--- src/rtl/fir_pkg.sv ---
// fir_pkg: shared definitions for the FIR multiply-accumulate datapath.
//   - default widths, output shift and tap count
//   - block FSM state encoding
//   - round_shift_sat(): golden round/shift/saturate at the default widths
// Optional build macro: FIR_MAC_CONVERGENT_EN selects round-half-to-even.
package fir_pkg;

    localparam int FIR_DATA_W = 16;
    localparam int FIR_COEF_W = 16;
    localparam int FIR_ACC_W  = 40;
    localparam int FIR_OUT_W  = 16;
    localparam int FIR_SHIFT  = 21;
    localparam int FIR_NTAPS  = 64;

    typedef enum logic [1:0] {
        ST_IDLE  = 2'd0,
        ST_ACCUM = 2'd1,
        ST_DRAIN = 2'd2,
        ST_HOLD  = 2'd3
    } fir_state_e;

    typedef struct packed {
        logic                 sat;
        logic [FIR_OUT_W-1:0] y;
    } fir_rs_t;

    localparam logic signed [FIR_ACC_W:0] FIR_ONE  = (FIR_ACC_W+1)'(1);
    localparam logic signed [FIR_ACC_W:0] FIR_HALF = FIR_ONE <<< (FIR_SHIFT-1);
    localparam logic signed [FIR_ACC_W:0] FIR_SMAX = (FIR_ONE <<< (FIR_OUT_W-1)) - FIR_ONE;
    localparam logic signed [FIR_ACC_W:0] FIR_SMIN = -(FIR_ONE <<< (FIR_OUT_W-1));

    // One guard bit above the accumulator keeps the +/-H step from wrapping.
    function automatic fir_rs_t round_shift_sat(input logic signed [FIR_ACC_W-1:0] acc);
        logic signed [FIR_ACC_W:0] x;
        logic signed [FIR_ACC_W:0] r;
        logic signed [FIR_ACC_W:0] s;
        fir_rs_t                   res;
        x = (FIR_ACC_W+1)'(acc);
`ifdef FIR_MAC_CONVERGENT_EN
        r = x + FIR_HALF - FIR_ONE + $signed({{FIR_ACC_W{1'b0}}, acc[FIR_SHIFT]});
`else
        r = acc[FIR_ACC_W-1] ? (x - FIR_HALF) : (x + FIR_HALF);
`endif
        s = r >>> FIR_SHIFT;
        if (s > FIR_SMAX) begin
            res.sat = 1'b1;
            res.y   = {1'b0, {(FIR_OUT_W-1){1'b1}}};
        end else if (s < FIR_SMIN) begin
            res.sat = 1'b1;
            res.y   = {1'b1, {(FIR_OUT_W-1){1'b0}}};
        end else begin
            res.sat = 1'b0;
            res.y   = s[FIR_OUT_W-1:0];
        end
        return res;
    endfunction

endpackage

--- src/rtl/fir_round_sat.sv ---
// fir_round_sat: combinational round, arithmetic right shift and saturate
// of the accumulator down to the output width.
// Ports:
//   acc_in  in   ACC_W  signed accumulator value
//   y_out   out  OUT_W  rounded/shifted/clamped result
//   y_sat   out  1      result was clamped
// Optional build macro: FIR_MAC_CONVERGENT_EN selects round-half-to-even;
// otherwise halves round by adding (acc>=0) or subtracting H before the shift.
module fir_round_sat
    import fir_pkg::*;
#(
    parameter int ACC_W = FIR_ACC_W,
    parameter int OUT_W = FIR_OUT_W,
    parameter int SHIFT = FIR_SHIFT
) (
    input  logic signed [ACC_W-1:0] acc_in,
    output logic        [OUT_W-1:0] y_out,
    output logic                    y_sat
);

    localparam logic signed [ACC_W:0] ONE  = (ACC_W+1)'(1);
    localparam logic signed [ACC_W:0] HALF = ONE <<< (SHIFT-1);
    localparam logic signed [ACC_W:0] SMAX = (ONE <<< (OUT_W-1)) - ONE;
    localparam logic signed [ACC_W:0] SMIN = -(ONE <<< (OUT_W-1));

    logic signed [ACC_W:0] acc_x;
    logic signed [ACC_W:0] rnd;
    logic signed [ACC_W:0] shf;

    always_comb begin
        acc_x = (ACC_W+1)'(acc_in);
`ifdef FIR_MAC_CONVERGENT_EN
        // H-1 rounds halves down; adding the LSB that survives the shift
        // bumps odd quotients up, landing every tie on the even value.
        rnd = acc_x + HALF - ONE + $signed({{ACC_W{1'b0}}, acc_in[SHIFT]});
`else
        rnd = acc_in[ACC_W-1] ? (acc_x - HALF) : (acc_x + HALF);
`endif
        shf = rnd >>> SHIFT;
        y_sat = 1'b0;
        y_out = shf[OUT_W-1:0];
        if (shf > SMAX) begin
            y_sat = 1'b1;
            y_out = {1'b0, {(OUT_W-1){1'b1}}};
        end else if (shf < SMIN) begin
            y_sat = 1'b1;
            y_out = {1'b1, {(OUT_W-1){1'b0}}};
        end
    end

endmodule

--- src/rtl/fir_mac_pipe.sv ---
// fir_mac_pipe: pipelined multiply-accumulate engine for the FIR datapath.
// Accumulates NTAPS a*b products per block, then rounds/shifts/saturates the
// sum to OUT_W and holds it until the output FIFO takes it.
// Ports:
//   clk, rstn              clock, synchronous active-low reset
//   start                  clear and begin a new block (aborts any block)
//   in_valid/in_ready      product input handshake, a_in/b_in operands
//   out_valid/out_ready    result handshake, y_out/y_sat result
//   acc_out, acc_ovf       live accumulator, sticky signed-overflow flag
//   tap_cnt, busy          products accepted this block, FSM not idle
// Optional build macro: FIR_MAC_CONVERGENT_EN (round half to even).
//
// state | meaning
// IDLE  | no block in flight
// ACCUM | accepting products
// DRAIN | last product moving through the adder
// HOLD  | register result, then wait for out_ready
module fir_mac_pipe
    import fir_pkg::*;
#(
    parameter  int DATA_W = FIR_DATA_W,
    parameter  int COEF_W = FIR_COEF_W,
    parameter  int ACC_W  = FIR_ACC_W,
    parameter  int OUT_W  = FIR_OUT_W,
    parameter  int SHIFT  = FIR_SHIFT,
    parameter  int NTAPS  = FIR_NTAPS,
    localparam int CNT_W  = $clog2(NTAPS+1)
) (
    input  logic              clk,
    input  logic              rstn,
    input  logic              start,
    input  logic              in_valid,
    output logic              in_ready,
    input  logic [DATA_W-1:0] a_in,
    input  logic [COEF_W-1:0] b_in,
    output logic              out_valid,
    input  logic              out_ready,
    output logic [OUT_W-1:0]  y_out,
    output logic              y_sat,
    output logic [ACC_W-1:0]  acc_out,
    output logic              acc_ovf,
    output logic [CNT_W-1:0]  tap_cnt,
    output logic              busy
);

    localparam int               PROD_W   = DATA_W + COEF_W;
    localparam logic [CNT_W-1:0] LAST_TAP = CNT_W'(NTAPS-1);

    fir_state_e               state_q, state_d;
    logic signed [PROD_W-1:0] prod_q, prod_d;
    logic                     pv_q, pv_d;
    logic [CNT_W-1:0]         tap_cnt_q, tap_cnt_d;
    logic signed [ACC_W-1:0]  acc_q, acc_d;
    logic                     acc_ovf_q, acc_ovf_d;
    logic                     out_valid_q, out_valid_d;
    logic [OUT_W-1:0]         y_q, y_d;
    logic                     y_sat_q, y_sat_d;

    logic                     accept;
    logic signed [PROD_W-1:0] a_ext, b_ext;
    logic signed [ACC_W-1:0]  prod_ext, acc_sum;
    logic                     add_ovf;
    logic [OUT_W-1:0]         rs_y;
    logic                     rs_sat;

    fir_round_sat #(
        .ACC_W (ACC_W),
        .OUT_W (OUT_W),
        .SHIFT (SHIFT)
    ) u_round_sat (
        .acc_in (acc_q),
        .y_out  (rs_y),
        .y_sat  (rs_sat)
    );

    always_comb begin
        in_ready = (state_q == ST_ACCUM) && !start;
        busy     = (state_q != ST_IDLE);
        accept   = in_valid && in_ready;

        a_ext    = PROD_W'($signed(a_in));
        b_ext    = PROD_W'($signed(b_in));
        prod_ext = ACC_W'(prod_q);
        acc_sum  = acc_q + prod_ext;
        // Overflow: operands share a sign that the wrapped sum does not.
        add_ovf  = (acc_q[ACC_W-1] == prod_ext[ACC_W-1]) &&
                   (acc_sum[ACC_W-1] != acc_q[ACC_W-1]);

        state_d     = state_q;
        prod_d      = prod_q;
        pv_d        = 1'b0;
        tap_cnt_d   = tap_cnt_q;
        acc_d       = acc_q;
        acc_ovf_d   = acc_ovf_q;
        out_valid_d = out_valid_q;
        y_d         = y_q;
        y_sat_d     = y_sat_q;

        if (pv_q) begin
            acc_d = acc_sum;
            if (add_ovf) begin
                acc_ovf_d = 1'b1;
            end
        end

        if (accept) begin
            prod_d    = a_ext * b_ext;
            pv_d      = 1'b1;
            tap_cnt_d = tap_cnt_q + 1'b1;
        end

        case (state_q)
            ST_ACCUM: begin
                if (accept && (tap_cnt_q == LAST_TAP)) begin
                    state_d = ST_DRAIN;
                end
            end
            ST_DRAIN: begin
                state_d = ST_HOLD;
            end
            ST_HOLD: begin
                // First HOLD cycle sees the final acc and captures the result.
                if (!out_valid_q) begin
                    out_valid_d = 1'b1;
                    y_d         = rs_y;
                    y_sat_d     = rs_sat;
                end else if (out_ready) begin
                    out_valid_d = 1'b0;
                    state_d     = ST_IDLE;
                end
            end
            default: begin
            end
        endcase

        if (start) begin
            acc_d       = '0;
            tap_cnt_d   = '0;
            pv_d        = 1'b0;
            acc_ovf_d   = 1'b0;
            out_valid_d = 1'b0;
            state_d     = ST_ACCUM;
        end
    end

    always_ff @(posedge clk) begin
        if (!rstn) begin
            state_q     <= ST_IDLE;
            prod_q      <= '0;
            pv_q        <= 1'b0;
            tap_cnt_q   <= '0;
            acc_q       <= '0;
            acc_ovf_q   <= 1'b0;
            out_valid_q <= 1'b0;
            y_q         <= '0;
            y_sat_q     <= 1'b0;
        end else begin
            state_q     <= state_d;
            prod_q      <= prod_d;
            pv_q        <= pv_d;
            tap_cnt_q   <= tap_cnt_d;
            acc_q       <= acc_d;
            acc_ovf_q   <= acc_ovf_d;
            out_valid_q <= out_valid_d;
            y_q         <= y_d;
            y_sat_q     <= y_sat_d;
        end
    end

    assign out_valid = out_valid_q;
    assign y_out     = y_q;
    assign y_sat     = y_sat_q;
    assign acc_out   = acc_q;
    assign acc_ovf   = acc_ovf_q;
    assign tap_cnt   = tap_cnt_q;

endmodule

--- config.mk ---
export PLATFORM = asap7
export DESIGN_NAME = fir_mac_pipe
export DESIGN_NICKNAME = d
export VERILOG_FILES = /design/src/rtl/fir_pkg.sv /design/src/rtl/fir_round_sat.sv /design/src/rtl/fir_mac_pipe.sv
export SDC_FILE = /design/constraint.sdc
export NUM_CORES = 1
export LEC_CHECK = 0
export BUFFER_PORTS_ARGS = -buffer_cell BUFx2_ASAP7_75t_R
export CORE_MARGIN = 2.5
export CORE_UTILIZATION = 68
export CORNER = BC
export DETAILED_ROUTE_END_ITERATION = 7
export GPL_ROUTABILITY_DRIVEN = 0
export PLACE_DENSITY = 0.89
export SLEW_MARGIN = 10
export SYNTH_ARGS = -nofsm -noshare
export SYNTH_HDL_FRONTEND = slang
export SYNTH_HIERARCHICAL = 1
export SYNTH_MINIMUM_KEEP_SIZE = 0
export SYNTH_SLANG_ARGS = --single-unit
--- constraint.sdc ---
# times in ps, capacitances in fF
create_clock -name clk -period 2340 [get_ports clk]
set_input_delay 468 -clock clk [delete_from_list [all_inputs] [get_ports clk]]
set_output_delay 468 -clock clk [all_outputs]
set_load 2 [all_outputs]
--- asap7_excerpts/config.mk ---
# From asap7/config.mk (excerpt)
# A value set with ?= is a default, which the design's own settings replace.
export DONT_USE_CELLS          = *x1p*_ASAP7* *xp*_ASAP7*
export DONT_USE_CELLS          += SDF* ICG*
export IO_PLACER_H             ?= M4
export IO_PLACER_V             ?= M5
export MIN_ROUTING_LAYER       ?= M2
export MIN_CLK_ROUTING_LAYER   ?= M4
export MAX_ROUTING_LAYER       ?= M7
--- asap7_excerpts/tech.lef ---
# From asap7/lef/asap7_tech_1x_201209.lef (excerpt)
LAYER M1
  TYPE ROUTING ;
  DIRECTION VERTICAL ;
  PITCH 0.036 ;
  WIDTH 0.018 ;
END M1
LAYER M2
  TYPE ROUTING ;
  DIRECTION HORIZONTAL ;
  WIDTH 0.018 ;
  PITCH 0.045 0.036 ;
END M2
LAYER M3
  TYPE ROUTING ;
  DIRECTION VERTICAL ;
  PITCH 0.036 ;
  WIDTH 0.018 ;
END M3
LAYER M4
  TYPE ROUTING ;
  DIRECTION HORIZONTAL ;
  PITCH 0.048 ;
  WIDTH 0.024 ;
END M4
LAYER M5
  TYPE ROUTING ;
  DIRECTION VERTICAL ;
  PITCH 0.048 ;
  WIDTH 0.024 ;
END M5
LAYER M6
  TYPE ROUTING ;
  DIRECTION HORIZONTAL ;
  PITCH 0.064 ;
  WIDTH 0.032 ;
END M6
LAYER M7
  TYPE ROUTING ;
  DIRECTION VERTICAL ;
  PITCH 0.064 ;
  WIDTH 0.032 ;
  TYPE ROUTING ;
  DIRECTION VERTICAL ;
END M7
# From asap7/lef/asap7sc7p5t_28_R_1x_220121a.lef (excerpt)
SITE asap7sc7p5t
  CLASS CORE ;
  SIZE 0.054 BY 0.270 ;
END asap7sc7p5t
--- asap7_excerpts/setRC.tcl ---
# From asap7/setRC.tcl (excerpt)
# kohm/um and fF/um, for estimates until the routed wires are extracted.
set_layer_rc -layer M2 -resistance 4.62311E-02 -capacitance 1.84542E-01
set_layer_rc -layer M3 -resistance 3.63251E-02 -capacitance 1.53955E-01
set_layer_rc -layer M4 -resistance 2.03083E-02 -capacitance 1.89434E-01
set_layer_rc -layer M5 -resistance 1.93005E-02 -capacitance 1.71593E-01
set_layer_rc -layer M6 -resistance 1.18619E-02 -capacitance 1.76146E-01
set_layer_rc -layer M7 -resistance 1.25311E-02 -capacitance 1.47030E-01
set_wire_rc -signal -resistance 3.23151E-02 -capacitance 1.73323E-01
set_wire_rc -clock -resistance 5.13971E-02 -capacitance 1.44549E-01
--- asap7_excerpts/cells.lib ---
/* Parts of the Liberty data used for synthesis and timing (excerpt, values as in the source). It
   holds, for a selection of cell families, the type with the most instances after synthesis of run
   1. Some cells of the worst setup path after layout of run 1 are included. Some of that path's
   arcs have their delay table, in full. Of an arc's conditions, only those that set its delay on
   the path are kept. All files have the units and conditions of the first. Other cells, attributes
   and tables are omitted. */
/* asap7/lib/NLDM/asap7sc7p5t_INVBUF_RVT_FF_nldm_220122.lib.gz */
library (asap7sc7p5t_INVBUF_RVT_FF_nldm_211120) {
  delay_model : table_lookup;
  capacitive_load_unit (1,ff);
  leakage_power_unit : "1pW";
  time_unit : "1ps";
  voltage_unit : "1V";
  nom_temperature : 0;
  nom_voltage : 0.77;
  operating_conditions (PVT_0P77V_0C) {
    process : 1;
    temperature : 0;
    voltage : 0.77;
  }
  cell (INVx1_ASAP7_75t_R) {
    area : 0.04374;
    leakage_power () {
      value : 32.6162;
    }
    pin (Y) {
      direction : output;
      function : "!A";
    }
    pin (A) {
      direction : input;
      capacitance : 0.683716;
      rise_capacitance : 0.683678;
      fall_capacitance : 0.683716;
    }
  }
}
/* asap7/lib/NLDM/asap7sc7p5t_SIMPLE_RVT_FF_nldm_211120.lib.gz */
library (asap7sc7p5t_SIMPLE_RVT_FF_nldm_250407) {
  lu_table_template (delay_template_7x7) {
    variable_1 : input_net_transition;
    variable_2 : total_output_net_capacitance;
  }
  cell (AND2x2_ASAP7_75t_R) {
    area : 0.08748;
    cell_leakage_power : 91.3895;
    leakage_power () {
      value : 91.3895;
    }
    pin (Y) {
      direction : output;
      function : "(A * B)";
    }
    pin (A) {
      direction : input;
      capacitance : 0.565527;
      rise_capacitance : 0.565527;
      fall_capacitance : 0.554236;
    }
    pin (B) {
      direction : input;
      capacitance : 0.577011;
      rise_capacitance : 0.576139;
      fall_capacitance : 0.577011;
    }
  }
  cell (FAx1_ASAP7_75t_R) {
    area : 0.20412;
    cell_leakage_power : 145.43;
    leakage_power () {
      value : 145.43;
    }
    pin (CON) {
      direction : output;
      function : "(!A * !B) + (!A * !CI) + (!B * !CI)";
      timing () {
        related_pin : "A";
        timing_sense : negative_unate;
        timing_type : combinational;
        when : "(!B * CI)";
        cell_fall (delay_template_7x7) {
          index_1 ("5, 10, 20, 40, 80, 160, 320");
          index_2 ("0.72, 1.44, 2.88, 5.76, 11.52, 23.04, 46.08");
          values ( \
            "11.2868, 14.2678, 20.1642, 31.8846, 55.2723, 101.961, 195.449", \
            "12.3864, 15.3753, 21.2833, 33.0175, 56.4085, 103.143, 196.633", \
            "14.2631, 17.4043, 23.3177, 35.0709, 58.4742, 105.228, 198.661", \
            "16.9753, 20.5431, 27.0434, 39.0475, 62.503, 109.279, 202.736", \
            "20.6857, 25.0048, 32.6845, 46.1267, 70.4982, 117.272, 210.781", \
            "25.0819, 30.6385, 40.4044, 56.6744, 84.2886, 133.316, 226.885", \
            "29.6008, 37.0411, 49.752, 70.578, 104.432, 160.376, 258.969" \
          );
        }
      }
    }
    pin (SN) {
      direction : output;
      function : "(A * B * !CI) + (A * !B * CI) + (!A * B * CI) + (!A * !B * !CI)";
    }
    pin (A) {
      direction : input;
      capacitance : 2.04328;
      rise_capacitance : 2.04328;
      fall_capacitance : 2.0414;
    }
    pin (B) {
      direction : input;
      capacitance : 2.24198;
      rise_capacitance : 2.23871;
      fall_capacitance : 2.24198;
    }
    pin (CI) {
      direction : input;
      capacitance : 1.65129;
      rise_capacitance : 1.64904;
      fall_capacitance : 1.65129;
    }
  }
  cell (NAND2x1_ASAP7_75t_R) {
    area : 0.08748;
    cell_leakage_power : 73.0228;
    leakage_power () {
      value : 73.0228;
    }
    pin (Y) {
      direction : output;
      function : "(!A) + (!B)";
    }
    pin (A) {
      direction : input;
      capacitance : 1.07898;
      rise_capacitance : 1.07898;
      fall_capacitance : 1.04531;
    }
    pin (B) {
      direction : input;
      capacitance : 1.08055;
      rise_capacitance : 1.07894;
      fall_capacitance : 1.08055;
    }
  }
  cell (OR2x2_ASAP7_75t_R) {
    area : 0.08748;
    pin (Y) {
      direction : output;
      function : "(A) + (B)";
      timing () {
        related_pin : "A";
        timing_sense : positive_unate;
        timing_type : combinational;
        cell_fall (delay_template_7x7) {
          index_1 ("5, 10, 20, 40, 80, 160, 320");
          index_2 ("1.44, 2.88, 5.76, 11.52, 23.04, 46.08, 92.16");
          values ( \
            "16.6202, 19.0773, 23.1727, 30.3887, 44.0183, 70.8838, 124.417", \
            "17.8061, 20.2612, 24.362, 31.584, 45.2245, 72.0898, 125.627", \
            "20.041, 22.4971, 26.5933, 33.8285, 47.4623, 74.31, 127.844", \
            "23.4809, 26.0188, 30.2268, 37.5396, 51.2088, 78.0433, 131.603", \
            "28.4383, 31.1127, 35.4661, 42.9243, 56.6673, 83.543, 137.121", \
            "35.5634, 38.444, 43.0284, 50.6756, 64.5327, 91.4871, 145.055", \
            "45.8059, 49.0244, 54.0396, 62.037, 76.1454, 103.123, 156.634" \
          );
        }
      }
    }
    pin (A) {
      direction : input;
      capacitance : 0.574119;
      rise_capacitance : 0.561511;
      fall_capacitance : 0.574119;
    }
    pin (B) {
      direction : input;
      capacitance : 0.572042;
      rise_capacitance : 0.572042;
      fall_capacitance : 0.571471;
    }
  }
  cell (XNOR2x2_ASAP7_75t_R) {
    area : 0.16038;
    cell_leakage_power : 154.365;
    leakage_power () {
      value : 154.365;
    }
    pin (Y) {
      direction : output;
      function : "(A * B) + (!A * !B)";
    }
    pin (A) {
      direction : input;
      capacitance : 1.08224;
      rise_capacitance : 1.07583;
      fall_capacitance : 1.08224;
    }
    pin (B) {
      direction : input;
      capacitance : 1.01434;
      rise_capacitance : 1.01434;
      fall_capacitance : 0.918217;
    }
  }
  cell (XOR2x2_ASAP7_75t_R) {
    area : 0.16038;
    pin (Y) {
      direction : output;
      function : "(A * !B) + (!A * B)";
      timing () {
        related_pin : "B";
        timing_sense : positive_unate;
        timing_type : combinational;
        when : "!A";
        cell_fall (delay_template_7x7) {
          index_1 ("5, 10, 20, 40, 80, 160, 320");
          index_2 ("1.44, 2.88, 5.76, 11.52, 23.04, 46.08, 92.16");
          values ( \
            "18.7684, 21.3454, 25.5791, 32.9361, 46.6419, 73.5055, 127.005", \
            "19.9638, 22.5394, 26.7768, 34.1398, 47.8468, 74.709, 128.215", \
            "22.293, 24.8665, 29.104, 36.4621, 50.1821, 77.0281, 130.538", \
            "26.215, 28.8467, 33.1533, 40.5727, 54.3173, 81.2004, 134.706", \
            "32.0822, 34.8474, 39.2838, 46.8419, 60.6801, 87.5854, 141.105", \
            "40.8643, 43.8479, 48.5042, 56.2633, 70.2208, 97.1453, 150.751", \
            "54.2014, 57.4921, 62.5937, 70.7328, 84.9856, 111.965, 165.488" \
          );
        }
      }
    }
    pin (A) {
      direction : input;
      capacitance : 0.995826;
      rise_capacitance : 0.918719;
      fall_capacitance : 0.995826;
    }
    pin (B) {
      direction : input;
      capacitance : 1.08174;
      rise_capacitance : 1.08174;
      fall_capacitance : 1.0752;
    }
  }
}
; Word-level counts from Yosys, hierarchy flattened
; Cells that the tools add are included.
; Widths: inputs -> output; s select.
[totals]
reg_bits = 101
input_bits = 37
elab_cells = 57
[op_classes]
addsub = 4
n_mul = 1
n_lt_le_gt_ge = 2
eq_ne = 12
muxes = 13
bitwise_logic = 2
reduce_logical = 13
[ops]
columns = op, count
row1 = $add 40x22->41 const B, 1
row2 = $mux 41, 1
row3 = $sub 40x22->41 const B, 1
row4 = $add 40x32->40, 1
row5 = $mul 16x16->32, 1
row6 = $mux 16, 2
row7 = $gt 20x16->1 const B, 1
row8 = $lt 20x16->1 const B, 1
row9 = $reduce_and 4->1, 2
row10 = $add 7x1->7 const B, 1
row11 = $eq 7x6->1 const B, 1
row12 = $mux 1, 6
row13 = $mux 2, 3
row14 = $ne 3x3->1 const B, 2
row15 = $pmux 2 s3, 1
row16 = $eq 2x2->1 const B, 2
row17 = $logic_and 1x1->1, 4
row18 = $ne 2x2->1 const B, 2
row19 = $reduce_and 2->1, 2
row20 = $reduce_bool 4->1, 1
row21 = $ne 3x2->1 const B, 1
row22 = $reduce_bool 3->1, 1
row23 = $eq 2x1->1 const B, 1
row24 = $ne 2x1->1 const B, 1
row25 = other kinds (6), 7

; Depth between registers and ports, before layout
; Gate-level depths: netlist of run 1.
[logic_depth]
depth_word = 7
mapped_depth = 26
depth_no_buf = 26

; By module
; Netlist of run 1, hierarchy kept.
[by_module_without_submodules]
columns = module, instances, cells_per_inst, area_per_inst_um2
row1 = fir_mac_pipe, 1, 2010, 227.025
row2 = fir_round_sat, 1, 213, 22.920

; Least setup slack after synthesis of run 1
; No wires, ideal clock.
[synth_path]
path_kind = input to register
from = in b_in[1]
to = reg prod_q[30]
setup_ps = 14.9
arrival_ps = 1082.9
setup_slack_ps = 1242.2
stages = 26
path_buffers = 2
cell_sequence = BUFx2 -> BUFx2 -> AND2x2 -> FAx1 -> XOR2x2 -> XNOR2x2 -> FAx1 -> INVx1 -> FAx1 -> INVx1 -> FAx1 -> INVx1 -> FAx1 -> INVx1 -> FAx1 -> MAJx2 -> OA21x2 -> OR2x2 -> OA211x2 -> AO221x1 -> AND3x1 -> MAJx2 -> MAJx2 -> OA31x2 -> XNOR2x2 -> AOI21x1
[synth_via]
elab_chain_cells = 1
[synth_rtl]
columns = item, line
row1 = start: declaration, fir_mac_pipe.sv:35  ; input logic [COEF_W-1:0] b_in,
row2 = $mul 16x16->32, fir_mac_pipe.sv:107  ; prod_d = a_ext * b_ext;
row3 = end signal: assignment, fir_mac_pipe.sv:159  ; prod_q <= prod_d;
row4 = end: declaration, fir_mac_pipe.sv:50  ; logic signed [PROD_W-1:0] prod_q, prod_d;
; Every way passes these cells.
; A chain may end at the register's enable or synchronous reset.

; Worst setup path after layout of run 1
[layout_path]
from = in b_in[1]
to = reg prod_q[26]
; The elaborated chain is that of the path after synthesis.

; Use of the excerpt's cells after synthesis of run 1
[synth_cells_by_type]
columns = cell_type, count, area_um2
row1 = INVx1, 475, 20.776
row2 = AND2x2, 249, 21.783
row3 = FAx1, 238, 48.581
row4 = XNOR2x2, 119, 19.085
row5 = NAND2x1, 117, 10.235
row6 = XOR2x2, 93, 14.915
row7 = OR2x2, 48, 4.199
row8 = types not in the excerpt (39), 884, 110.371
row9 = total, 2223, 249.945

; Slew, load and delay along the final worst setup path of run 1
; Extracted parasitics: loads include the wires, and delays are computed at the effective capacitance, not at the whole load.
[layout_launch]
path_kind = input to register
input_arrival_ps = 468.0
[layout_path_arcs]
columns = cell_type, arc, edges, input_wire_delay_ps, input_slew_ps, load_fF, arc_delay_ps, t_out_ps
row1 = BUFx2, A -> Y, fall -> fall, 0.1, 0.3, 19.64, 29.1, 497.2
row2 = AND2x2, A -> Y, fall -> fall, 5.9, 60.6, 2.53, 30.6, 533.7
row3 = FAx1, B -> CON, fall -> rise, 0.3, 11.7, 1.07, 18.7, 552.8
row4 = FAx1, CON -> SN, rise -> fall, 0.0, 27.8, 1.03, 13.5, 566.3
row5 = INVx1, A -> Y, fall -> rise, 0.1, 24.7, 2.28, 15.3, 581.7
row6 = FAx1, B -> SN, rise -> fall, 0.1, 19.6, 4.18, 71.3, 653.0
row7 = OR3x1, A -> Y, fall -> fall, 0.7, 86.2, 0.92, 34.7, 688.4
row8 = INVx1, A -> Y, fall -> rise, 0.1, 11.5, 3.60, 14.9, 703.4
row9 = FAx1, B -> SN, rise -> fall, 0.2, 24.5, 2.63, 55.3, 758.9
row10 = XOR2x2, A -> Y, fall -> fall, 0.3, 55.6, 2.50, 33.7, 792.9
row11 = FAx1, B -> CON, fall -> rise, 0.2, 12.5, 6.32, 45.8, 838.9
row12 = FAx1, CON -> SN, rise -> fall, 0.0, 88.3, 3.56, 35.2, 874.1
row13 = INVx1, A -> Y, fall -> rise, 0.3, 73.4, 2.07, 23.2, 897.6
row14 = FAx1, A -> CON, rise -> fall, 0.1, 29.0, 2.32, 22.6, 920.3
row15 = MAJx2, C -> Y, fall -> fall, 0.1, 32.8, 1.93, 26.7, 947.0
row16 = OA21x2, A2 -> Y, fall -> fall, 0.1, 13.3, 1.49, 19.3, 966.4
row17 = OR2x2, A -> Y, fall -> fall, 0.1, 8.3, 1.79, 17.9, 984.5
row18 = OA211x2, A1 -> Y, fall -> fall, 0.1, 9.0, 3.47, 26.6, 1011.2
row19 = AO221x1, A2 -> Y, fall -> fall, 0.8, 17.1, 0.78, 23.6, 1035.7
row20 = AND3x1, B -> Y, fall -> fall, 0.1, 9.0, 2.40, 16.3, 1052.1
row21 = MAJx2, C -> Y, fall -> fall, 0.2, 14.6, 1.16, 21.4, 1073.7
row22 = MAJx2, C -> Y, fall -> fall, 0.1, 9.7, 3.20, 23.7, 1097.4
row23 = OA21x2, A1 -> Y, fall -> fall, 0.3, 14.6, 3.11, 21.8, 1119.5
row24 = XOR2x2, B -> Y, fall -> fall, 0.1, 12.5, 1.13, 20.0, 1139.6
row25 = AOI21x1, A2 -> Y, fall -> rise, 0.0, 7.6, 0.76, 8.3, 1147.9
[layout_path_end]
arrival_ps = 1148.0
required_ps = 2379.4
setup_slack_ps = 1231.4

==> results of run 1 <==
[flip-flops by register name (all words and copies together) (netlist names)]
signal     count
y_out         16
pv_q           1
tap_cnt        7
prod_q        32
out_valid      1
acc_ovf        1
acc_out       40
state_q        2
y_sat          1
[per-layer routing]
metal | vias to the layer above | part of all wire | global-route usage
M7 | - | 0 | 0
M6 | 0 | 0.00021 | 0
M5 | 2 | 0.022 | 0.0164
M4 | 128 | 0.12 | 0.0195
M3 | 1184 | 0.53 | 0.213
M2 | 9713 | 0.33 | 0.226
M1 | 6362 | - | -
[report_power, final]
part / internal, mW / leakage [nW] / switching (mW)
Clock: 0.0252 / 2.13 / 0.0240
Sequential: 0.0699 / 16.7 / 0.00581
Combinational: 0.654 / 176 / 0.597
[cells in the final DEF (no fill, tap or decap), types with 48 or more instances in the layout]
master    count
AND2x2      249
DFFHQNx1    100
AND3x1       77
FAx1        238
XOR2x2       93
NOR2x1       61
MAJx2        75
AO21x1       62
XNOR2x2     119
INVx1       475
OR2x2        48
NAND2x1     117
OA211x2      63
BUFx2       105
OR3x1        76
[cell type report]
class,count,area [µm²],area share
multi-input combinational,1516,189,0.744
clock inverter,3,0.744,0.00292
clock buffer,13,2.10,0.00825
tap,140,4.08,0.0160
sequential,101,29.5,0.116
timing repair buffer,107,7.84,0.0308
inverter,476,20.8,0.0819
[path summary, 6_finish.rpt]
path	slack [ps]	cells past startpoint	end
worst max-delay path	1231	23	prod_q[26]
worst min-delay path	47	1	prod_q[2]
worst max register to register	1782	26	acc_out[36]
worst min register to register	47	1	prod_q[2]
[critical path: cells and delay by family]
| kind | cells | cell delay [ps] |
|---|---|---|
| AO/OA/AOI/OAI | 5 | 100 |
| XOR/XNOR | 2 | 54 |
| AND/OR/NAND/NOR | 4 | 100 |
| adder cells (fa/ha/maj) | 8 | 334 |
| buffers and inverters | 4 | 82 |
[stage by stage]
step | utilization | cells | hold WS [ps]
global route | 0.705 | 2356 | 50.4
detailed placement | 0.697 | 2340 | 46.5
finish | 0.705 | 2356 | 47.4
global placement | 0.697 | 2340 | 46.3
CTS | 0.705 | 2356 | 47.3
floorplan | - | 2223 | 44.5
[kinds of logic (layout without fill, tap and decap cells)]
group           count (synthesis)  count (layout)
simple gates                  708             708
buf+inv                       606             599
fa+ha+maj                     313             313
compound gates                275             275
xor+xnor                      220             220
flops                         101             101
==> summary.txt, run 1 <==
Run status
  • Status: completed

Placed design
  • Pre-CTS setup slack: 1181 ps
  • IO Port Bufs: 104
  • Placed Area: 252 µm²
  • DP HPWL: 3.97 mm

Critical path
  • Slowest cell on crit path: FAx1
  • CP startpoint: b_in[1]
  • CP Data Arrival Time: 1148 ps
  • Critical Path Max Stage Delay: 81 ps
  • Critical path fanouts, max: 22
  • Critical path endpoint category: register
  • CP Class: in -> reg
  • Worst path required time: 2379 ps
  • R2r startpoint: acc_out[0]
  • Crit-path cells: BUFx2, AND2x2, FAx1, INVx1, FAx1, OR3x1, INVx1, FAx1, XOR2x2, FAx1, INVx1, FAx1, MAJx2, OA21x2, OR2x2, OA211x2, AO221x1, AND3x1, MAJx2, MAJx2, OA21x2, XOR2x2, AOI21x1
  • CP startpoint kind: input pin
  • Crit-path most repeated cell: FAx1

Clock network
  • Root Buffer: BUFx4
  • CTS H-tree lvls: 3
  • Clock latency on the worst-skew pair: 51 ps
  • CTS tree: built
  • Clock sinks: 101
  • Hold-fix buffers at CTS: 0
  • Clock Tree Buf Depth: 2
  • Worst-path clk slew: 23 ps
  • Post-CTS setup buffer count: 0
  • CTS Buf Count: 9
  • Post_cts resized: 0

Power
  • Power Total: 1.38 mW
  • P per Cell Area: 5410 nW/µm²
  • P_leak: 195 nW
  • Worst VDD drop: 4020 µV

Flow run
  • Maxcap violations: 0

Cells and area
  • Design area: 255 µm²
  • # fillers: 1718
  • Area grow syn2layout: 1.84%
  • N_diodes: 0
  • Share of cells above drive strength 1: 0.383
  • Final Net Count: 2486

Route
  • Via count: 17389
  • M4 WL: 568 µm
  • DR DRC count: 0
  • WL M3: 2.50 mm
  • Wl on M2: 1.57 mm
  • Pre-Repair DR Iteration Count: 5
  • Iter 0 DRT Violations: 556
  • Remaining antenna violation count: 0
  • Final wirelength: 4.74 mm
  • Vias per cell: 7.38
  • Drt wl/cell: 2.01 µm

STA
  • Clock Skews: 4.14 ps
  • Unrepaired setup endpoints after global routing: no
  • Worst slew pin tran: 171 ps
  • Slew margin rel.: 0.465
  • Max-slew violations: 0
  • Fmax: 902 MHz
  • Hold Fails Final Rpt: 0
  • Final worst slack: 1231 ps
  • Setup violators final: 0
  • Clock period minus worst slack: 1109 ps
  • Period utilization: 0.474
  • Setup_tns: 0 ps

Synthesis
  • Avg Inst Size Synth: 0.112 µm²
  • Largest family of logic cells by synthesized area: simple AND/OR/NAND/NOR gates
  • Most common cell in the netlist: INVx1
  • Dominant cells by area after synthesis: FAx1 (19%), DFFHQNx1 (12%), AND2x2 (8.7%), INVx1 (8.3%), XNOR2x2 (7.6%)
  • Simple-gate share of the synthesized area: 0.255
  • Post-Synthesis Cells: 2223
  • Synthesized cell area: 250 µm²
  • Asr flop ratio synth: 0
  • Compound-Gate Fraction of Synth Area: 0.128
  • Post-synthesis sequential area ratio: 0.118
  • Register bit total from synthesis: 101
  • Synthesized net count: 2498
  • Yosys warns: 33
  • Dominant synthesized flop cell: DFFHQNx1
  • Adder-Cell Fraction of Synth Area: 0.234
  • Post-synth top area share: 0.194
  • Distinct cell type count after synthesis: 46
  • XOR/XNOR share of the synthesized area: 0.142
  • Most common library cells after synthesis: INVx1 (475), AND2x2 (249), FAx1 (238)
  • Area leader, netlist: FAx1

Global route
  • Largest net degree at the start of global routing: 61
  • Gr ovfl total: 0
  • Vias in the first global route: 16647
  • First-pass GRT wire length: 7.94 mm
  • Total GRT Usage: 0.0987

Die
  • Die Span Y: 24.2 µm
  • CORE AREA: 361 µm²
  • Die ar.: 584 µm²
  • Die X: 24.2 µm
  • I/O pins: 105
  • Rows: 70
  • Starting Density: 0.692

Min path
  • Hold Startpoint: prod_q[2]
  • Worst min path class: reg -> reg
Power figures use the tool's default switching activity.
==> run 2, diff against run 1 <==
--- a/config.mk
+++ b/config.mk
@@ -5,13 +5,14 @@
 export SDC_FILE = /design/constraint.sdc
 export NUM_CORES = 1
 export LEC_CHECK = 0
+export ABC_AREA = 1
 export BUFFER_PORTS_ARGS = -buffer_cell BUFx2_ASAP7_75t_R
 export CORE_MARGIN = 2.5
-export CORE_UTILIZATION = 68
+export CORE_UTILIZATION = 57
 export CORNER = BC
 export DETAILED_ROUTE_END_ITERATION = 7
 export GPL_ROUTABILITY_DRIVEN = 0
-export PLACE_DENSITY = 0.89
+export PLACE_DENSITY = 0.8
 export SLEW_MARGIN = 10
 export SYNTH_ARGS = -nofsm -noshare
 export SYNTH_HDL_FRONTEND = slang
==> constraint.sdc (replaced) <==
# times in ps, capacitances in fF
create_clock -name clk -period 960 [get_ports clk]
set_input_delay 192 -clock clk [delete_from_list [all_inputs] [get_ports clk]]
set_output_delay 192 -clock clk [all_outputs]
set_load 2 [all_outputs]
==> run 2 against run 1 <==
  * Routed wire length down 2.6%
  * Global-route usage shrank 1.5 points
  * Worst hold slack got worse by 9.6 ps
  * Die area increased by 17%
  * Non-clock buffer count increased by 1
  * Core utilization is 11 points lower
  * Synthesized cell count grew 3.3%
  * Critical path depth is the same
  * Critical path type unchanged
  * Clock skew is 0.18 ps higher
  * Area after synthesis rose by 1.5%
==> summary.txt, run 2 <==
Die
  • Die X: 26.1 µm (+7.9%)
  • Die ar.: 681 µm² (+17%)
  • Die Span Y: 26.1 µm (+7.9%)
  • I/O pins: 105 (unchanged)
  • CORE AREA: 437 µm² (+21%)
  • Starting Density: 0.581 (-0.111)
  • Rows: 77 (+10%)

Flow run
  • Maxcap violations: 0 (unchanged)

Route
  • Via count: 16866 (-3.0%)
  • DR DRC count: 0 (unchanged)
  • Pre-Repair DR Iteration Count: 4 (-1)
  • Vias per cell: 6.79 (-8.0%)
  • Final wirelength: 4.62 mm (-2.6%)
  • Remaining antenna violation count: 0 (unchanged)
  • Drt wl/cell: 1.86 µm (-7.6%)
  • Iter 0 DRT Violations: 376 (-32%)

Cells and area
  • Final Net Count: 2600 (+4.6%)
  • Max reg flops: 40 (unchanged)
  • Share of cells above drive strength 1: 0.357 (-0.0260)
  • Most frequent cells in the layout: INVx1 (536), AND2x2 (310), FAx1 (238)
  • Area grow syn2layout: 2.77%
  • Area of the multi-input gates: 193 µm² (+1.8%)
  • # fillers: 2285 (+33%)
  • N_diodes: 0 (unchanged)
  • Commonest non-fill, non-tap cell in the layout: INVx1
  • Register Area: 29.5 µm² (about the same)

Synthesis
  • Post-Synthesis Cells: 2296 (+3.3%)
  • Synthesized net count: 2571 (+2.9%)
  • Asr flop ratio synth: 0 (unchanged)
  • Register bit total from synthesis: 101 (unchanged)
  • Area leader, netlist: FAx1
  • Dominant synthesized flop cell: DFFHQNx1
  • Most common cell in the netlist: INVx1
  • Synthesized cell area: 254 µm² (+1.5%)
  • Post-synth top area share: 0.192 (-0.00280)
  • Distinct cell type count after synthesis: 37 (-20%)
  • Post-synthesis sequential area ratio: 0.116 (-0.00170)
  • Most common library cells after synthesis: INVx1 (536), AND2x2 (310), FAx1 (238)
  • Yosys warns: 33 (unchanged)
  • Dominant cells by area after synthesis: FAx1 (19%), DFFHQNx1 (12%), XOR2x2 (11%), AND2x2 (11%), INVx1 (9.2%)
  • Avg Inst Size Synth: 0.110 µm² (-1.8%)

Critical path
  • CP startpoint kind: input pin
  • Critical Path Max Stage Delay: 55 ps (-26 ps)
  • CP Class: in -> reg
  • Worst path required time: 999 ps (-1381 ps)
  • CP Data Arrival Time: 761 ps (-387 ps)
  • Critical path endpoint category: register
  • Critical path fanouts, max: 16 (-27%)
  • Slowest cell on crit path: INVx1
  • Family with the most delay on the worst path: adder cells
  • Worst path bufs/invs: 7 (+3)
  • Crit-path cells: BUFx2, INVx1, NOR2x1, FAx1, INVx1, FAx1, INVx1, FAx1, INVx1, FAx1, INVx1, FAx1, INVx1, FAx1, XOR2x2, AND2x2, AO221x1, AOI221x1, AND2x2, OAI21x1, AO21x1, XNOR2x2, AOI21x1

Clock network
  • Clock Tree Buf Depth: 2 (unchanged)
  • CTS H-tree lvls: 3 (unchanged)
  • Post-CTS setup buffer count: 0 (unchanged)
  • CTS tree: built
  • CTS Buf Count: 9 (unchanged)
  • Worst-path clk slew: 23 ps (about the same)
  • Clock latency on the worst-skew pair: 52 ps (about the same)
  • Clock sinks: 101 (unchanged)
  • Root Buffer: BUFx4
  • Post_cts resized: 0 (unchanged)
  • Hold-fix buffers at CTS: 0 (unchanged)

STA
  • Setup_tns: 0 ps (unchanged)
  • Fmax: 1380 MHz
  • Unrepaired setup endpoints after global routing: no
  • Hold Fails Final Rpt: 0 (unchanged)
  • Clock Skews: 4.32 ps (+0.179 ps)
  • Period utilization: 0.752
  • Worst slew pin tran: 224 ps (+52.7 ps)
  • Clock period minus worst slack: 722 ps
  • Max-slew violations: 0 (unchanged)
  • Slew margin rel.: 0.300 (-0.165)
  • Setup violators final: 0 (unchanged)

Run status
  • Status: completed

Placed design
  • DP HPWL: 3.98 mm (+0.48%)
  • IO Port Bufs: 104 (unchanged)

Min path
  • Worst min path class: reg -> reg

Global route
  • Total GRT Usage: 0.0838 (-0.0149)
  • Largest net degree at the start of global routing: 46 (-25%)
  • Vias in the first global route: 16526 (-0.73%)
  • First-pass GRT wire length: 7.78 mm (-2.1%)
  • Gr ovfl total: 0 (unchanged)
==> run 2: changes by cell type after synthesis, sizes merged, moves of 65 or more <==
cell	delta
INV	+65
AO21	+71
NOR2	+95
XNOR2	-67
OR3	-75
XOR2	+90
MAJ	-68
AOI21	+71
==> run 2: layout make-up <==
type / count / share of cell area
well taps: 154 / 0.0172
clock buffers: 10 / 0.00520
multi-input cells: 1564 / 0.740
flip-flops and latches: 101 / 0.113
inverters: 541 / 0.0911
clock inverters: 6 / 0.00319
repair buffers: 108 / 0.0304
==> run 2: worst reg2reg max path, delay by kind of cell, from the launching register on <==
kind,cells,stage delay (ps)
compound gates,14,236
buf+inv,8,93
fa+ha+maj,3,56
flops,1,43
simple gates,3,36
xor+xnor,1,19
==> run 2: path summary, 6_finish.rpt <==
kind              start          end  slack (ps)  cells after the start
max            b_in[15]   prod_q[24]         238                     23
min             acc_ovf      acc_ovf          38                      1
max reg2reg  acc_out[0]  acc_out[34]         465                     29
min reg2reg     acc_ovf      acc_ovf          38                      1
==> run 2: kinds of logic (layout without fill, tap and decap cells) <==
logic type / count (synthesis) / after routing / synth area share
DFF: 101 / 101 / 0.116
adders and majority gates: 245 / 245 / 0.195
AOI/OAI and AO/OA: 443 / 443 / 0.185
and+or+nand+nor: 633 / 633 / 0.226
buffers and inverters: 631 / 665 / 0.124
xor gates and xnor gates: 243 / 243 / 0.154
==> run 2: metal layers <==
layer  global-route usage  vias to the layer above  routed length, µm
M1                      -                     6377                  -
M2                  0.188                     9462               1630
M3                  0.184                      936               2430
M4                 0.0190                       87                471
M5                 0.0130                        2                 88
M6                      0                        2                  0
M7               0.000165                        -                  0
==> run 2: per-stage QoR <==
| step | util | std cells | hold slack [ps] | area (µm²) | setup slack [ps] |
|---|---|---|---|---|---|
| detailed placement | 0.592 | 2468 | 37.4 | 258 | 192 |
| global route | 0.597 | 2484 | 39.0 | 261 | 217 |
| floorplan | - | 2296 | 35.3 | 254 | 231 |
| CTS | 0.597 | 2484 | 37.9 | 261 | 246 |
| finish | 0.597 | 2484 | 37.8 | 261 | 238 |
| global placement | 0.592 | 2468 | 36.4 | 258 | 200 |
Power of run 2 is left out: the tool's default activity adds up to more than one toggle a clock period on the data nets, which glitch-free logic cannot reach.
==> run 3, diff against run 2 <==
--- a/config.mk
+++ b/config.mk
@@ -8,11 +8,11 @@
 export ABC_AREA = 1
 export BUFFER_PORTS_ARGS = -buffer_cell BUFx2_ASAP7_75t_R
 export CORE_MARGIN = 2.5
-export CORE_UTILIZATION = 57
+export CORE_UTILIZATION = 63
 export CORNER = BC
 export DETAILED_ROUTE_END_ITERATION = 7
 export GPL_ROUTABILITY_DRIVEN = 0
-export PLACE_DENSITY = 0.8
+export PLACE_DENSITY = 0.84
 export SLEW_MARGIN = 10
 export SYNTH_ARGS = -nofsm -noshare
 export SYNTH_HDL_FRONTEND = slang
==> constraint.sdc (replaced) <==
# times in ps, capacitances in fF
create_clock -name clk -period 680 [get_ports clk]
set_input_delay 136 -clock clk [delete_from_list [all_inputs] [get_ports clk]]
set_output_delay 136 -clock clk [all_outputs]
set_load 2 [all_outputs]
==> run 3 against run 2 <==
  * Worst setup slack worse by 200 ps
  * Clock skew up 2.2 ps
  * Routed wire length shrank 1.7%
  * Via count up 1.0%
  * Largest cell class unchanged
  * Final area increased by 1.7%
  * Critical path type unchanged
  * Count of clock-buffer cells in the layout up 2
  * Sequential share of layout area down 0.18 points
  * Core utilization up 7.6 points
  * Die area shrank 7.7%
  * First-iteration DRC count down 8.0%
  * Global-route usage increased by 0.65 points
==> summary.txt, run 3 (synthesized netlist as in run 2, its figures left out) <==
Run status
  • Status: completed

Global route
  • Vias in the first global route: 16814 (+1.7%)
  • Gr ovfl total: 0 (unchanged)
  • First-pass GRT wire length: 7.77 mm (about the same)
  • Largest net degree at the start of global routing: 45 (-2.2%)
  • Total GRT Usage: 0.0903 (+0.00653)

Clock network
  • Root Buffer: BUFx4
  • Clock latency on the worst-skew pair: 54 ps (+2 ps)
  • Worst-path clk slew: 25 ps (+2 ps)
  • CTS tree: built
  • Post-CTS setup buffer count: 0 (unchanged)
  • Post_cts resized: 0 (unchanged)
  • Hold-fix buffers at CTS: 0 (unchanged)
  • Clock Tree Buf Depth: 2 (unchanged)
  • CTS Buf Count: 9 (unchanged)
  • CTS H-tree lvls: 3 (unchanged)
  • Clock sinks: 101 (unchanged)

STA
  • Clock period minus worst slack: 639 ps
  • Worst slew pin tran: 225 ps (+1.16 ps)
  • Slew margin rel.: 0.296 (-0.00362)
  • Unrepaired setup endpoints after global routing: no
  • Clock Skews: 6.52 ps (+2.20 ps)
  • Hold Fails Final Rpt: 0 (unchanged)
  • Fmax: 1570 MHz
  • Setup violators final: 0 (unchanged)
  • Period utilization: 0.939
  • Max-slew violations: 0 (unchanged)

Cells and area
  • N_diodes: 0 (unchanged)
  • Share of cells above drive strength 1: 0.368 (+0.0109)
  • Area of the multi-input gates: 193 µm² (unchanged)
  • Most frequent cells in the layout: INVx1 (536), AND2x2 (310), FAx1 (238)
  • Register Area: 29.5 µm² (unchanged)
  • Fin cells: 2516 (+1.3%)
  • Final Net Count: 2640 (+1.5%)
  • Area grow syn2layout: 4.46%
  • Commonest non-fill, non-tap cell in the layout: INVx1
  • # fillers: 2018 (-12%)
  • Max reg flops: 40 (unchanged)

Die
  • Die ar.: 628 µm² (-7.7%)
  • Die X: 25.1 µm (-3.9%)
  • I/O pins: 105 (unchanged)
  • Rows: 73 (-5.2%)
  • Starting Density: 0.644 (+0.0633)
  • CORE AREA: 394 µm² (-9.8%)
  • Die Span Y: 25.1 µm (-3.9%)

Critical path
  • Critical path endpoint category: register
  • Worst path required time: 716 ps (-282 ps)
  • CP Class: in -> reg
  • Crit-path cells: BUFx2, AND2x2, FAx1, INVx1, FAx1, INVx1, NAND3x1, INVx1, FAx1, INVx1, XOR2x2, FAx1, INVx1, FAx1, NOR2x1, AO21x1, AND3x1, OA21x2, NAND3x1, AND2x2, OAI21x1, AO21x1, XNOR2x2, AOI21x1
  • CP Data Arrival Time: 675 ps (-86 ps)
  • Slowest cell on crit path: FAx1
  • CP startpoint kind: input pin
  • Critical path fanouts, max: 16 (unchanged)
  • Critical Path Max Stage Delay: 46 ps (-9 ps)

Route
  • Drt wl/cell: 1.80 µm (-3.0%)
  • Via count: 17037 (+1.0%)
  • Vias per cell: 6.77 (-0.27%)
  • Final wirelength: 4.54 mm (-1.7%)
  • Pre-Repair DR Iteration Count: 4 (unchanged)
  • Iter 0 DRT Violations: 346 (-8.0%)
  • Remaining antenna violation count: 0 (unchanged)
  • DR DRC count: 0 (unchanged)

Placed design
  • DP HPWL: 4.02 mm (+0.90%)
  • IO Port Bufs: 104 (unchanged)
  • Placed Instances: 2500 (+1.3%)

Flow run
  • Maxcap violations: 0 (unchanged)

Min path
  • Worst min path class: reg -> reg
run 3: routing by layer:
layer	vias up	routed length [µm]	GRT usage	share of wire
M7	-	0	0	0
M6	0	0	0	0
M5	2	90	0.0121	0.020
M4	69	415	0.0158	0.091
M3	857	2430	0.202	0.54
M2	9638	1600	0.203	0.35
M1	6471	-	-	-
run 3: final cells by class:
cell class / count / share of cell area
inverters: 541 / 0.0896
flip-flops and latches: 101 / 0.111
multi-input cells: 1564 / 0.728
repair buffers: 148 / 0.0434
clock buffers: 12 / 0.00765
well taps: 146 / 0.0161
clock inverters: 4 / 0.00429
run 3: worst max-delay path: cells and delay by family:
kind | cells | cell delay [ps]
fa+ha+maj | 5 | 180
simple gates | 6 | 107
xor+xnor | 2 | 54
buf+inv | 6 | 111
compound gates | 5 | 80
run 3: worst paths after layout:
path	from	end	slack, ps	cells past startpoint
max reg2reg	acc_out[0]	acc_out[34]	190	29
max	b_in[2]	prod_q[24]	41	24
min	acc_ovf	acc_ovf	37	1
min reg2reg	acc_ovf	acc_ovf	37	1
run 3: per-stage QoR:
step                      hold slack, ps  setup slack [ps]  setup TNS [ps]  utilization  area (µm²)
final                               37.4              41.5               0        0.673         265
after global routing                38.5              22.0               0        0.673         265
after floorplan                     35.3              6.89               0            -         254
after detailed placement            36.7             -7.58           -10.8        0.665         262
after CTS                           37.3              43.2               0        0.673         265
after global placement              36.3              5.14               0        0.665         262
Power of run 3 is left out for the same reason.
